### src/rtl/floor_request_queue.sv
// Ordered queue of pending floor requests; head floor registered on pos0Mem, 1-cycle latency to head/status.
// Backpressure: requests arriving while full (and no same-cycle pop) are dropped and reported on req_drop.
// Optional duplicate filtering is built when REQ_DEDUP_EN is defined.
module floor_request_queue #(
    parameter int DEPTH   = 4,
    parameter int FLOOR_W = 2
) (
    input  logic                         clk,
    input  logic                         rst_n,
    input  logic                         req_valid,
    input  logic [FLOOR_W-1:0]           req_floor,
    input  logic                         deletePos0,
    output logic [FLOOR_W-1:0]           pos0Mem,
    output logic                         queue_empty,
    output logic                         queue_full,
    output logic [$clog2(DEPTH+1)-1:0]   count,
    output logic                         req_ack,
    output logic                         req_drop
);

    localparam int PTR_W = $clog2(DEPTH);
    localparam int CNT_W = $clog2(DEPTH + 1);

    logic [FLOOR_W-1:0] memQ [DEPTH];
    logic [PTR_W-1:0]   rdPtr;
    logic [PTR_W-1:0]   wrPtr;
    logic [PTR_W-1:0]   rdPtrNext;
    logic [PTR_W-1:0]   wrPtrNext;
    logic [CNT_W-1:0]   countNext;
    logic [FLOOR_W-1:0] headNext;
    logic               pop;
    logic               push;
    logic               dup;

`ifdef REQ_DEDUP_EN
    logic [DEPTH-1:0] validQ;

    // The head counts as pending even when it is retired this cycle: the car is already there.
    always_comb begin
        dup = 1'b0;
        for (int i = 0; i < DEPTH; i++) begin
            if (validQ[i] && (memQ[i] == req_floor)) begin
                dup = 1'b1;
            end
        end
    end

    always_ff @(posedge clk) begin
        if (!rst_n) begin
            validQ <= '0;
        end else begin
            if (pop) begin
                validQ[rdPtr] <= 1'b0;
            end
            if (push) begin
                validQ[wrPtr] <= 1'b1;
            end
        end
    end
`else
    assign dup = 1'b0;
`endif

    always_comb begin
        pop       = deletePos0 & ~queue_empty;
        push      = req_valid & ~dup & (~queue_full | pop);
        rdPtrNext = rdPtr + PTR_W'(pop);
        wrPtrNext = wrPtr + PTR_W'(push);
        countNext = count + CNT_W'(push) - CNT_W'(pop);
        headNext  = pos0Mem;
        // A push landing exactly at the new read pointer means the queue was otherwise empty.
        if (countNext != '0) begin
            if (push && (wrPtr == rdPtrNext)) begin
                headNext = req_floor;
            end else begin
                headNext = memQ[rdPtrNext];
            end
        end
    end

    always_ff @(posedge clk) begin
        if (!rst_n) begin
            rdPtr       <= '0;
            wrPtr       <= '0;
            count       <= '0;
            pos0Mem     <= '0;
            queue_empty <= 1'b1;
            queue_full  <= 1'b0;
            req_ack     <= 1'b0;
            req_drop    <= 1'b0;
            for (int i = 0; i < DEPTH; i++) begin
                memQ[i] <= '0;
            end
        end else begin
            if (push) begin
                memQ[wrPtr] <= req_floor;
            end
            rdPtr       <= rdPtrNext;
            wrPtr       <= wrPtrNext;
            count       <= countNext;
            pos0Mem     <= headNext;
            queue_empty <= (countNext == '0);
            queue_full  <= (countNext == CNT_W'(DEPTH));
            req_ack     <= push;
            req_drop    <= req_valid & ~push;
        end
    end

endmodule

### config.mk
export PLATFORM = ihp-sg13g2
export DESIGN_NAME = floor_request_queue
export DESIGN_NICKNAME = d
export VERILOG_FILES = /design/src/rtl/floor_request_queue.sv
export SDC_FILE = /design/constraint.sdc
export NUM_CORES = 1
export LEC_CHECK = 0
export CORE_MARGIN = 20
export CORE_UTILIZATION = 43
export CTS_CLUSTER_DIAMETER = 100
export DETAILED_ROUTE_END_ITERATION = 10
export DONT_BUFFER_PORTS = 1
export HOLD_SLACK_MARGIN = 0.05
export SETUP_SLACK_MARGIN = 0.15
export SLEW_MARGIN = 15
export SYNTH_ARGS = -nofsm -noshare
export SYNTH_HDL_FRONTEND = slang
export SYNTH_SLANG_ARGS = --single-unit
### constraint.sdc
create_clock -name clk -period 1.1 [get_ports clk]
set_input_delay 0.055 -clock clk [delete_from_list [all_inputs] [get_ports clk]]
set_output_delay 0.055 -clock clk [all_outputs]
set_load 0.03 [all_outputs]
# ---- Word-level counts from Yosys, hierarchy flattened
# Memories as Yosys holds them, arrays and structs flattened. A register that Yosys moved wholly into a read port is not among the register bits.
# Cells that the tools add are included.
dict set report totals {
  reg_bits 11
  latchBits 0
  ram_bits 8
  rom_bits 0
  input_bits 6
  out_inout_bits 9
  elab_cells 31
  n_memories 1
}
dict set report classes {
  add_sub_neg 4
  mul 0
  div 0
  n_lt_le_gt_ge 0
  eq_ne 1
  shifts 0
  muxes 7
  n_bitwise 7
  n_reduce_logical 4
}
# memory depth width rd rd_ports_with_merged_regs wr line
set memory_table {}
lappend memory_table {memQ 4 2 1 1 4 24} ;# logic [FLOOR_W-1:0] memQ [DEPTH];
# op count
set ops {}
lappend ops {{$mux 1} 5}
lappend ops {{$add 2x1->2} 2}
lappend ops {{$mux 2} 2}
lappend ops {{$add 3x1->3} 1}
lappend ops {{$and 1x1->1} 3}
lappend ops {{$eq 3x3->1 const B} 1}
lappend ops {{$logic_not 3->1} 1}
lappend ops {{$not 1->1} 3}
lappend ops {{$reduce_bool 3->1} 1}
lappend ops {{$sub 3x1->3} 1}
lappend ops {{$reduce_or 2->1} 1}
lappend ops {{$logic_not 1->1} 1}
lappend ops {{$or 1x1->1} 1}

# ---- Depth between registers and ports, before layout
# Gate-level depths: netlist (run 1).
dict set report depth {
  depth_word 9
  mapped_depth 8
}

# ---- Worst setup path after synthesis (run 1)
# No wires, ideal clock.
dict set report synth_timing {
  path_type {register to register}
  start {reg queue_empty}
  end {reg pos0Mem[0], read port of memQ}
  setup_ns 0.124
  t_arrival_ns 1.034
  setup_slack_ns -0.057
  path_stages_with_launch 7
  n_path_buf 0
  cell_sequence {dfrbpq_1 nand2b_2 mux2_1 mux2_1 a22oi_1 o21ai_1 a21oi_1}
}
dict set report synth_between {
  elab_chain_len 7
}
# item line
set synth_lines {}
lappend synth_lines {{start: declaration} 14} ;# output logic queue_empty,
lappend synth_lines {{start signal: assignment} 102} ;# queue_empty <= (countNext == '0);
lappend synth_lines {{$not 1->1 *} 65} ;# pop = deletePos0 & ~queue_empty;
lappend synth_lines {{$and 1x1->1 *} 65}
lappend synth_lines {{$or 1x1->1} 66} ;# push = req_valid & ~dup & (~queue_full | pop);
lappend synth_lines {{$and 1x1->1} 66}
lappend synth_lines {{$add 3x1->3} 69} ;# countNext = count + CNT_W'(push) - CNT_W'(pop);
lappend synth_lines {{$sub 3x1->3} 69}
lappend synth_lines {{$reduce_bool 3->1} 72} ;# if (countNext != '0) begin
lappend synth_lines {{end: declaration} 13} ;# output logic [FLOOR_W-1:0] pos0Mem,
# Mark *: on every way between the ends. The rest lies on a longest branch, timed or not.
# A chain may end at the register's enable or synchronous reset.

# ---- Worst setup path in the final report (run 1)
dict set report layout_timing {
  start {reg queue_empty}
  end {reg pos0Mem[1], read port of memQ}
}
# Same word-level chain as after synthesis.

==> results.ini, run 1 <==
[timing]
max_freq_mhz = 927
fin_skew_ns = 0.00649
finalCritPeriodShare_pct = 98.1
slew-limit-headroom_pct = 91.9
hold_viol = 14
setup_viol = 0
final.min_clock_period_ns = 1.08
worst_pin_slew_ns = 0.203
whs_ns = -0.0570
drv_fanout = 0
slew_viol_final = 0
setup_tns_ns = 0
finalWorstSetupSlack_ns = 0.0210
rsz0062_at_grt = yes

[finish]
fill_cells = 276
area_growth_pct = 22.5
regArea_um2 = 1030
nNetsFinal = 192
drive_gt1_share_pct = 10.7
n_antenna_cell = 0
multi_input_area_um2 = 1080
instances_no_fill = 187

[cts]
postCtsHoldBufs = 3
root_buffer = buf_4
cts_made_buffers = 5
cts_tree = built
cts.htree.levels = 2
clkTransAtPathRegs_ns = 0.05
clk-insertion-delay-late_ns = 0.19
clockBufferDepth = 2
clock-sinks = 21

[critical_path]
path_class = reg2reg
crit_slowest_cell = dfrbpq_2
path_cells = nand2b_2, xnor2_1, and3_1, o21ai_1, mux2_1, a21oi_1
regToRegStartpoint = queue_empty$_SDFF_PN1_
worstPathMaxFanout = 5
crit_arrival_ns = 1.15
cp-end-kind = flop
crit_required_ns = 1.17
cp-startpoint = queue_empty$_SDFF_PN1_
slowest_delay_ns = 0.20
start_kind = flop

[synthesis]
yosysWarningCount = 1
yosysSeqAreaShare_pct = 46.8
ys_ff_latch = 21
netlist_area_um2 = 2200
synth_area_leaders = dfrbpq_1 47%, mux2_1 11%, and2_1 4.5%
synthCells = 132
yosysTopAreaCell = dfrbpq_1
ys_types = 28
synth_top_area_share_pct = 46.8
postSynthAreaPerCell_um2 = 16.7

[global_route]
grt_use_total_pct = 4.84
first_global_vias = 990
grt_max_degree = 20
grt_pass1_wl_um = 6430
grt_antenna_before_repair = 0
grt-ovfl-total = 0

[place]
dp_slack_ns = -0.0201
dp_hpwl_um = 2870
portBuffers = 0
place_congestion = 0.487
dp_cells = 160

[detailed_routing]
wl_metal3_um = 1650
firstDrtPassIters = 4
routed_wl_um = 4050
vias_per_cell = 5.37
antenna_left = 0
wl_metal4_um = 172
drc_errors = 0
vias = 1004
wl_metal2_um = 2230
route.detailed.wl_per_inst_um = 21.7
drtIter0Drc = 54

[pwr]
p_comb_share_pct = 16.0
p_leak_nw = 146
cellPowerDensity_nw_per_um2 = 676
p_seq_share_pct = 64.3
power_frac_clock_pct = 19.7
power.internal_mw = 1.44
ir_worst_vdd_mv = 5.03
switchingPower_mw = 0.385
p_sw_share_pct = 21.1

[floorplan]
start_util_pct = 45.5
rows = 18
fp.dieW_um = 112
dieArea_um2 = 12400
die_h_um = 112
io_pins = 15
core_um2 = 4830
n_tap_cell = 0

[status]
violations = hold timing
status = finished with violations

[worst_hold_path]
hp-start = rst_n
worstHoldPathType = in2reg

[run]
cap_violations = 0

## through the flow
step                      power [mW]  area, um2  utilization, %
after floorplan                 1.38       2370               -
after global placement          1.43       2420            50.0
after detailed placement        1.44       2420            50.0
after CTS                       1.82       2670            55.3
after global routing            1.90       2690            55.7
final                           1.82       2690            55.7
## Yosys cell counts
cell type and instances:
tiehi 1, a221oi_1 2, nor2b_2 1, xnor2_1 4, nand3_1 5, o21ai_1 10, or3_1 1, nand2b_2 1
buf_1 1, nor3_1 2, nand2b_1 5, a21oi_2 1, xor2_1 3, and2_1 11, nor2b_1 4, buf_2 4
and4_1 2, inv_1 7, or2_1 1, and3_1 3, a21oi_1 5, a22oi_1 2, dfrbpq_1 21, buf_8 1
nand2_1 11, mux2_1 13, nand3b_1 1, nor2_1 9
## sequential cells by signal, summed over array words and instances (netlist names)
name / count
req_ack: 1
rdPtr: 2
queue_full: 1
memQ: 8
wrPtr: 2
queue_empty: 1
pos0Mem: 2
count: 3
req_drop: 1
## area by class of cell
class | count | area share, %
sequential | 21 | 38.3
tie | 21 | 5.66
timing repair buffer | 33 | 11.2
inverter | 7 | 1.48
clock buffer | 5 | 2.69
multi-input combinational | 97 | 40.1
clock inverter | 3 | 0.606
## timing repair
action | CTS | global route
hold endpoints to repair | 19 | 14
setup endpoints to repair | 14 | 16
setup buffers | 14 | 2
gates resized for setup | 2 | 2
pin swaps | 15 | 4
## placed cells by master, fill, tap and decap left out
cell	Yosys	final
and4_1	2	2
buf_2	4	2
mux2_1	13	13
and3_1	3	3
nor3_2	0	2
nor2b_2	1	2
inv_1	7	9
nor2b_1	4	3
dfrbpq_1	21	19
nand3b_1	1	1
nand2b_2	1	1
inv_2	0	1
nand2_2	0	1
nor2_1	9	9
tiehi	1	21
o21ai_1	10	10
xor2_1	3	3
nand2b_1	5	5
nand2_1	11	10
a21oi_2	1	1
a221oi_1	2	2
or3_1	1	1
nand3_1	5	5
a22oi_1	2	2
dlygate4sd3_1	0	3
buf_4	0	7
and2_1	11	11
dfrbpq_2	0	2
or2_1	1	1
xnor2_1	4	4
buf_8	1	1
a21oi_1	5	5
buf_1	1	25
## power groups by stage
stage                     registers [mW]  logic, mW  clock network, mW
final                               1.17      0.291              0.358
after CTS                           1.17      0.282              0.366
after global placement              1.18      0.247                  0
after detailed placement            1.19      0.253                  0
after global routing                1.18      0.319              0.401
after floorplan                     1.18      0.198                  0
## metal layers
metal | vias to the layer above | global-route usage, % | share of wire (%)
Metal2 | 434 | 13.6 | 55
Metal1 | 549 | - | -
Metal5 | - | 0 | 0
Metal4 | 0 | 0 | 4.2
Metal3 | 21 | 6.69 | 41
## path summary, 6_finish.rpt
kind / to / cells after the start / slack, ns
setup reg to reg: pos0Mem[1]$_SDFFE_PN0P_ / 6 / 0.02
setup / recovery: pos0Mem[1]$_SDFFE_PN0P_ / 6 / 0.02
hold / removal: count[0]$_SDFF_PN0_ / 1 / -0.06
hold reg to reg: req_drop$_SDFF_PN0_ / 1 / 0.35
## cell families (layout without fill, tap and decap cells)
family | count (synthesis) | in the layout | synth area share (%)
AO/OA/AOI/OAI | 20 | 20 | 9.16
AND/OR/NAND/NOR | 57 | 57 | 23.6
buffers and inverters | 13 | 48 | 4.79
multiplexers | 13 | 13 | 10.7
XOR/XNOR | 7 | 7 | 4.62
other | 1 | 21 | 0.330
flip-flops | 21 | 21 | 46.8
## critical path, delay by kind of cell, from the launching register on
kind            cells  cell delay, ns
simple gates        2            0.24
compound gates      2            0.21
flops               1            0.20
mux                 1            0.20
xor+xnor            1            0.11
Power figures use the tool's default switching activity.
==> inputs of run 2 (changes only) <==
- BUFFER_PORTS_ARGS: default -> -buffer_cell sg13g2_buf_2
- DONT_BUFFER_PORTS: 1 -> default
- PLACE_DENSITY: default -> 0.65
- TNS_END_PERCENT: default -> 50
==> results.ini, run 2 (synthesis results as in run 1) <==
[cts]
clk-insertion-delay-late_ns = 0.19  ; about the same
cts_made_buffers = 5  ; unchanged
clock-sinks = 21  ; unchanged
cts.htree.levels = 2  ; unchanged
clockBufferDepth = 2  ; unchanged
cts_tree = built
root_buffer = buf_4
clkTransAtPathRegs_ns = 0.05  ; about the same

[critical_path]
worstPathMaxFanout = 5  ; unchanged
cp_common_cell = mux2_1
regToRegStartpoint = queue_empty$_SDFF_PN1_
slowest_delay_ns = 0.20  ; about the same
cp-startpoint = queue_empty$_SDFF_PN1_
path_class = reg2reg
cp-end-kind = flop
crit_slowest_cell = dfrbpq_2
crit_arrival_ns = 1.18  ; +0.03 ns
crit_required_ns = 1.17  ; about the same
path_cells = nand2b_2, mux2_1, mux2_1, a22oi_1, buf_2, o21ai_1, a21oi_2
start_kind = flop

[global_route]
grt_use_total_pct = 4.49  ; -0.35 points
first_global_vias = 1033  ; +4.3%
grt-ovfl-total = 0  ; unchanged
grt_pass1_wl_um = 6000  ; -6.6%
grt_max_degree = 9  ; -55%
grt_antenna_before_repair = 0  ; unchanged

[run]
cap_violations = 0  ; unchanged

[floorplan]
core_um2 = 4830  ; unchanged
rows = 18  ; unchanged
start_util_pct = 45.5  ; unchanged
die_h_um = 112  ; unchanged
io_pins = 15  ; unchanged
fp.dieW_um = 112  ; unchanged
n_tap_cell = 0  ; unchanged
dieArea_um2 = 12400  ; unchanged

[finish]
top_regs = memQ (8), count (3)
fill_cells = 287  ; +4.0%
utilization_pct = 57.4  ; +1.7 points
drive_gt1_share_pct = 17.8  ; +7.1 points
final_common_cell = buf_1
design_area_um2 = 2770  ; +3.0%
top_register = memQ
area_growth_pct = 26.2
largest_reg_flops = 8  ; unchanged
layout_common_cells = 22 x buf_1, 21 x tiehi, 19 x dfrbpq_1, 17 x buf_2, 13 x mux2_1
nNetsFinal = 202  ; +5.2%
n_antenna_cell = 0  ; unchanged

[detailed_routing]
antenna_left = 0  ; unchanged
route.detailed.wl_per_inst_um = 19.2  ; -12%
firstDrtPassIters = 4  ; unchanged
routed_wl_um = 3780  ; -6.8%
vias = 1016  ; +1.2%
drc_errors = 0  ; unchanged
drtIter0Drc = 60  ; +11%
vias_per_cell = 5.16  ; -3.9%

[worst_hold_path]
worstHoldPathType = in2reg
hp-start = rst_n

[timing]
hold_viol = 0  ; -14
setup_tns_ns = -0.0107  ; -0.0107 ns
final.min_clock_period_ns = 1.11  ; +0.0274 ns
worst_pin_slew_ns = 0.168  ; -0.0350 ns
max_freq_mhz = 904  ; -2.5%
slew-limit-headroom_pct = 93.3  ; +1.4 points
setup_viol = 2  ; +2
fin_skew_ns = 0.00404  ; -0.00244 ns
rsz0062_at_grt = yes
drv_fanout = 0  ; unchanged
finalWorstSetupSlack_ns = -0.00639  ; -0.0274 ns
finalCritPeriodShare_pct = 101  ; +2.5 points
slew_viol_final = 0  ; unchanged

[status]
status = finished with violations
violations = setup timing

[place]
portBuffers = 14  ; +14
place_congestion = 0.481  ; -1.2%
dp_hpwl_um = 2810  ; -2.2%
place_area_um2 = 2510  ; +3.8%

[pwr]
p_leak_nw = 138  ; -5.5%
switchingPower_mw = 0.392  ; +1.9%
p_sw_share_pct = 21.3  ; +0.12 points
cellPowerDensity_nw_per_um2 = 665  ; -1.7%
p_comb_share_pct = 18.4  ; +2.4 points
power_frac_clock_pct = 19.3  ; -0.4 points
p_seq_share_pct = 62.4  ; -1.9 points
ir_worst_vdd_mv = 7.63  ; +52%
power.internal_mw = 1.45  ; +1.1%

run 2: cell count changes in the layout (fill, tap and decap cells not counted), sizes merged:
cell	change
dlygate4sd3	-1
buf	+11
run 2: power groups by stage:
| stage | registers (mW) | clock network [mW] | logic, mW |
|---|---|---|---|
| 3_3_place_gp | 1.16 | 0 | 0.291 |
| 6_report | 1.15 | 0.355 | 0.339 |
| 2_1_floorplan | 1.18 | 0 | 0.197 |
| 3_5_place_dp | 1.16 | 0 | 0.297 |
| 4_1_cts | 1.15 | 0.369 | 0.331 |
| 5_1_grt | 1.16 | 0.394 | 0.368 |
run 2: timing repair:
action / CTS / global route
pin swaps: 13 / 6
endpoints found under the hold margin: 2 / 0
setup buffers: 11 / 4
gates resized for setup: 3 / 2
hold buffers: 2 / 0
endpoints found under the setup margin: 15 / 16
run 2: metal layers:
metal	part of all wire, %	vias up	wire, um	global-route usage [%]
Metal1	-	566	-	-
Metal2	55	440	2070	11.9
Metal3	44	10	1650	6.72
Metal4	1.5	0	57	0
Metal5	0	-	0	0
run 2: final timing paths:
path	to	slack, ns	cells past startpoint
min	count[0]$_SDFF_PN0_	0.06	2
max	pos0Mem[0]$_SDFFE_PN0P_	-0.006	7
min reg2reg	req_drop$_SDFF_PN0_	0.35	1
max reg2reg	pos0Mem[0]$_SDFFE_PN0P_	-0.006	7
run 2: area by class of cell:
cell class / count / area (um2) / share of cell area [%]
multi-input cells: 97 / 1090 / 39.1
flip-flops and latches: 21 / 1030 / 37.2
repair buffers: 43 / 376 / 13.5
tie cells: 21 / 152 / 5.49
clock buffers: 5 / 72.6 / 2.62
inverters: 7 / 39.9 / 1.44
clock inverters: 3 / 16.3 / 0.589
run 2: per-stage QoR:
step | hold slack [ns] | instances | power [mW] | setup slack, ns
global placement | 0.250 | 172 | 1.45 | -0.00226
finish | 0.0569 | 197 | 1.84 | -0.00639
CTS | 0.0519 | 193 | 1.85 | -0.000481
detailed placement | 0.257 | 172 | 1.46 | -0.0321
floorplan | 0.154 | 152 | 1.38 | 0.0168
global route | 0.0539 | 197 | 1.92 | -0.0729
run 2: worst max-delay path: cells and delay by family (launching register included):
kind            cells  cell delay, ns
simple gates        1            0.15
compound gates      3            0.23
buf+inv             1            0.12
flops               1            0.20
mux                 2            0.29
==> inputs of run 3 (changes only) <==
- CORE_MARGIN: 20 -> 35
- CORE_UTILIZATION: 43 -> 52
- PLACE_DENSITY: 0.65 -> 0.77
==> results.ini, run 3 (synthesis results as in run 1) <==
[place]
dp_cells = 171  ; -0.58%
dp_hpwl_um = 3150  ; +12%
place_area_um2 = 2500  ; -0.22%
place_congestion = 0.477  ; -0.81%
portBuffers = 14  ; unchanged
dp_slack_ns = -0.0378  ; -0.00570 ns

[finish]
top_regs = memQ (8), count (3)
n_antenna_cell = 0  ; unchanged
largest_reg_flops = 8  ; unchanged
instances_no_fill = 196  ; -0.51%
top_register = memQ
fill_cells = 186  ; -35%
nNetsFinal = 201  ; -0.50%
design_area_um2 = 2750  ; -0.85%
area_growth_pct = 25.1
layout_common_cells = 25 x buf_2, 21 x tiehi, 19 x dfrbpq_1, 18 x buf_1, 13 x mux2_1
utilization_pct = 70.2  ; +13 points
drive_gt1_share_pct = 19.4  ; +1.6 points
final_common_cell = buf_2

[detailed_routing]
antenna_left = 0  ; unchanged
routed_wl_um = 4340  ; +15%
vias_per_cell = 5.46  ; +6.0%
drtIter0Drc = 46  ; -23%
vias = 1071  ; +5.4%
route.detailed.wl_per_inst_um = 22.1  ; +16%
drc_errors = 0  ; unchanged
firstDrtPassIters = 4  ; unchanged

[timing]
slew-limit-headroom_pct = 93.5  ; +0.24 points
hold_viol = 0  ; unchanged
slew_viol_final = 0  ; unchanged
drv_fanout = 0  ; unchanged
whs_ns = 0.140  ; +0.0826 ns
setup_tns_ns = -0.175  ; -0.165 ns
worst_pin_slew_ns = 0.162  ; -0.00595 ns
final.min_clock_period_ns = 1.19  ; +0.0837 ns
fin_skew_ns = 0.00650  ; +0.00246 ns
setup_viol = 4  ; +2
rsz0062_at_grt = yes
max_freq_mhz = 840  ; -7.0%
finalCritPeriodShare_pct = 108  ; +7.6 points
finalWorstSetupSlack_ns = -0.0901  ; -0.0837 ns

[global_route]
first_global_vias = 1051  ; +1.7%
grt_antenna_before_repair = 0  ; unchanged
grt-ovfl-total = 0  ; unchanged
grt_pass1_wl_um = 6370  ; +6.1%
grt_max_degree = 9  ; unchanged
grt_use_total_pct = 3.14  ; -1.4 points

[critical_path]
cp-end-kind = flop
worstPathMaxFanout = 5  ; unchanged
rr_endpoint = pos0Mem[0]$_SDFFE_PN0P_
start_kind = flop
crit_arrival_ns = 1.26  ; +0.08 ns
path_cells = nand2b_2, mux2_1, mux2_1, a22oi_1, buf_2, o21ai_1, a21oi_2
cp_common_cell = mux2_1
regToRegStartpoint = queue_empty$_SDFF_PN1_
rrSetupSlack_ns = -0.09  ; -0.08 ns
crit_slowest_cell = dfrbpq_2
path_class = reg2reg
crit_required_ns = 1.17  ; about the same
slowest_delay_ns = 0.21  ; about the same
r2r_cells = 7  ; unchanged

[floorplan]
fp.dieW_um = 135  ; +21%
rows = 16  ; -2
dieArea_um2 = 18200  ; +47%
n_tap_cell = 0  ; unchanged
core_um2 = 3920  ; -19%
start_util_pct = 56.1  ; +11 points
die_h_um = 135  ; +21%
io_pins = 15  ; unchanged

[cts]
clockBufferDepth = 2  ; unchanged
root_buffer = buf_2
cts_tree = built
cts_made_buffers = 5  ; unchanged
clkTransAtPathRegs_ns = 0.06  ; about the same
clock-sinks = 21  ; unchanged
clk-insertion-delay-late_ns = 0.19  ; about the same
cts.htree.levels = 2  ; unchanged

[worst_hold_path]
min_to = memQ[1][0]$_SDFFCE_PN0P_
worstHoldPathType = in2reg
hold_depth = 3  ; +1
hp-start = req_floor[0]

[pwr]
cellPowerDensity_nw_per_um2 = 643  ; -3.3%
p_leak_nw = 88.0  ; -36%
ir_worst_vdd_mv = 4.36  ; -43%
power_mw = 1.77  ; -4.1%

[run]
cap_violations = 0  ; unchanged

[status]
status = finished with violations
violations = setup timing

## run 3: cell count changes in the layout (fill, tap and decap cells not counted)
| cell | delta |
|---|---|
| buf_1 | -4 |
| buf_2 | +8 |
| buf_4 | -6 |
| dlygate4sd3_1 | +1 |
| nand2_1 | -1 |
| nand2_2 | +1 |
## run 3: worst max path at each step
| stage | startpoint | depth (start not counted) | to |
|---|---|---|---|
| final | queue_empty$_SDFF_PN1_ | 7 | pos0Mem[0]$_SDFFE_PN0P_ |
| after global routing | queue_empty$_SDFF_PN1_ | 7 | pos0Mem[0]$_SDFFE_PN0P_ |
| after CTS | queue_empty$_SDFF_PN1_ | 7 | pos0Mem[1]$_SDFFE_PN0P_ |
| after detailed placement | queue_empty$_SDFF_PN1_ | 7 | pos0Mem[1]$_SDFFE_PN0P_ |
| after global placement | queue_empty$_SDFF_PN1_ | 6 | pos0Mem[1]$_SDFFE_PN0P_ |
| after floorplan | queue_empty$_SDFF_PN1_ | 6 | pos0Mem[0]$_SDFFE_PN0P_ |
## run 3: power breakdown
group          total [mW]  switching [mW]  internal [mW]
registers            1.15          0.0416           1.10
clock network       0.261           0.162         0.0990
logic               0.360           0.190          0.169
total                1.77           0.394           1.37
## run 3: critical path, delay by kind of cell, from the launching register on
family          cells  cell delay [ns]
mux                 2             0.31
compound gates      3             0.26
flops               1             0.21
simple gates        1             0.16
buf+inv             1             0.12
## run 3: final cells by class
| type | count | area (um2) | share of cell area [%] |
|---|---|---|---|
| clock buffer | 5 | 45.4 | 1.65 |
| clock inverter | 3 | 16.3 | 0.594 |
| inverter | 7 | 39.9 | 1.45 |
| multi-input combinational | 97 | 1090 | 39.6 |
| sequential | 21 | 1030 | 37.5 |
| tie | 21 | 152 | 5.54 |
| timing repair buffer | 42 | 376 | 13.7 |
## run 3: metal layers
metal	up-vias	global-route usage [%]	wire length [um]
Metal3	34	5.29	1890
Metal5	-	0	0
Metal4	0	0	160
Metal1	566	-	-
Metal2	471	7.48	2290
## run 3: repair_timing
action / CTS / global route
pin swaps: 9 / 10
gates resized for setup: 4 / 6
endpoints found under the hold margin: 1 / 2
setup endpoints to repair: 16 / 16
hold buffers: 1 / 2
setup buffers: 10 / 4
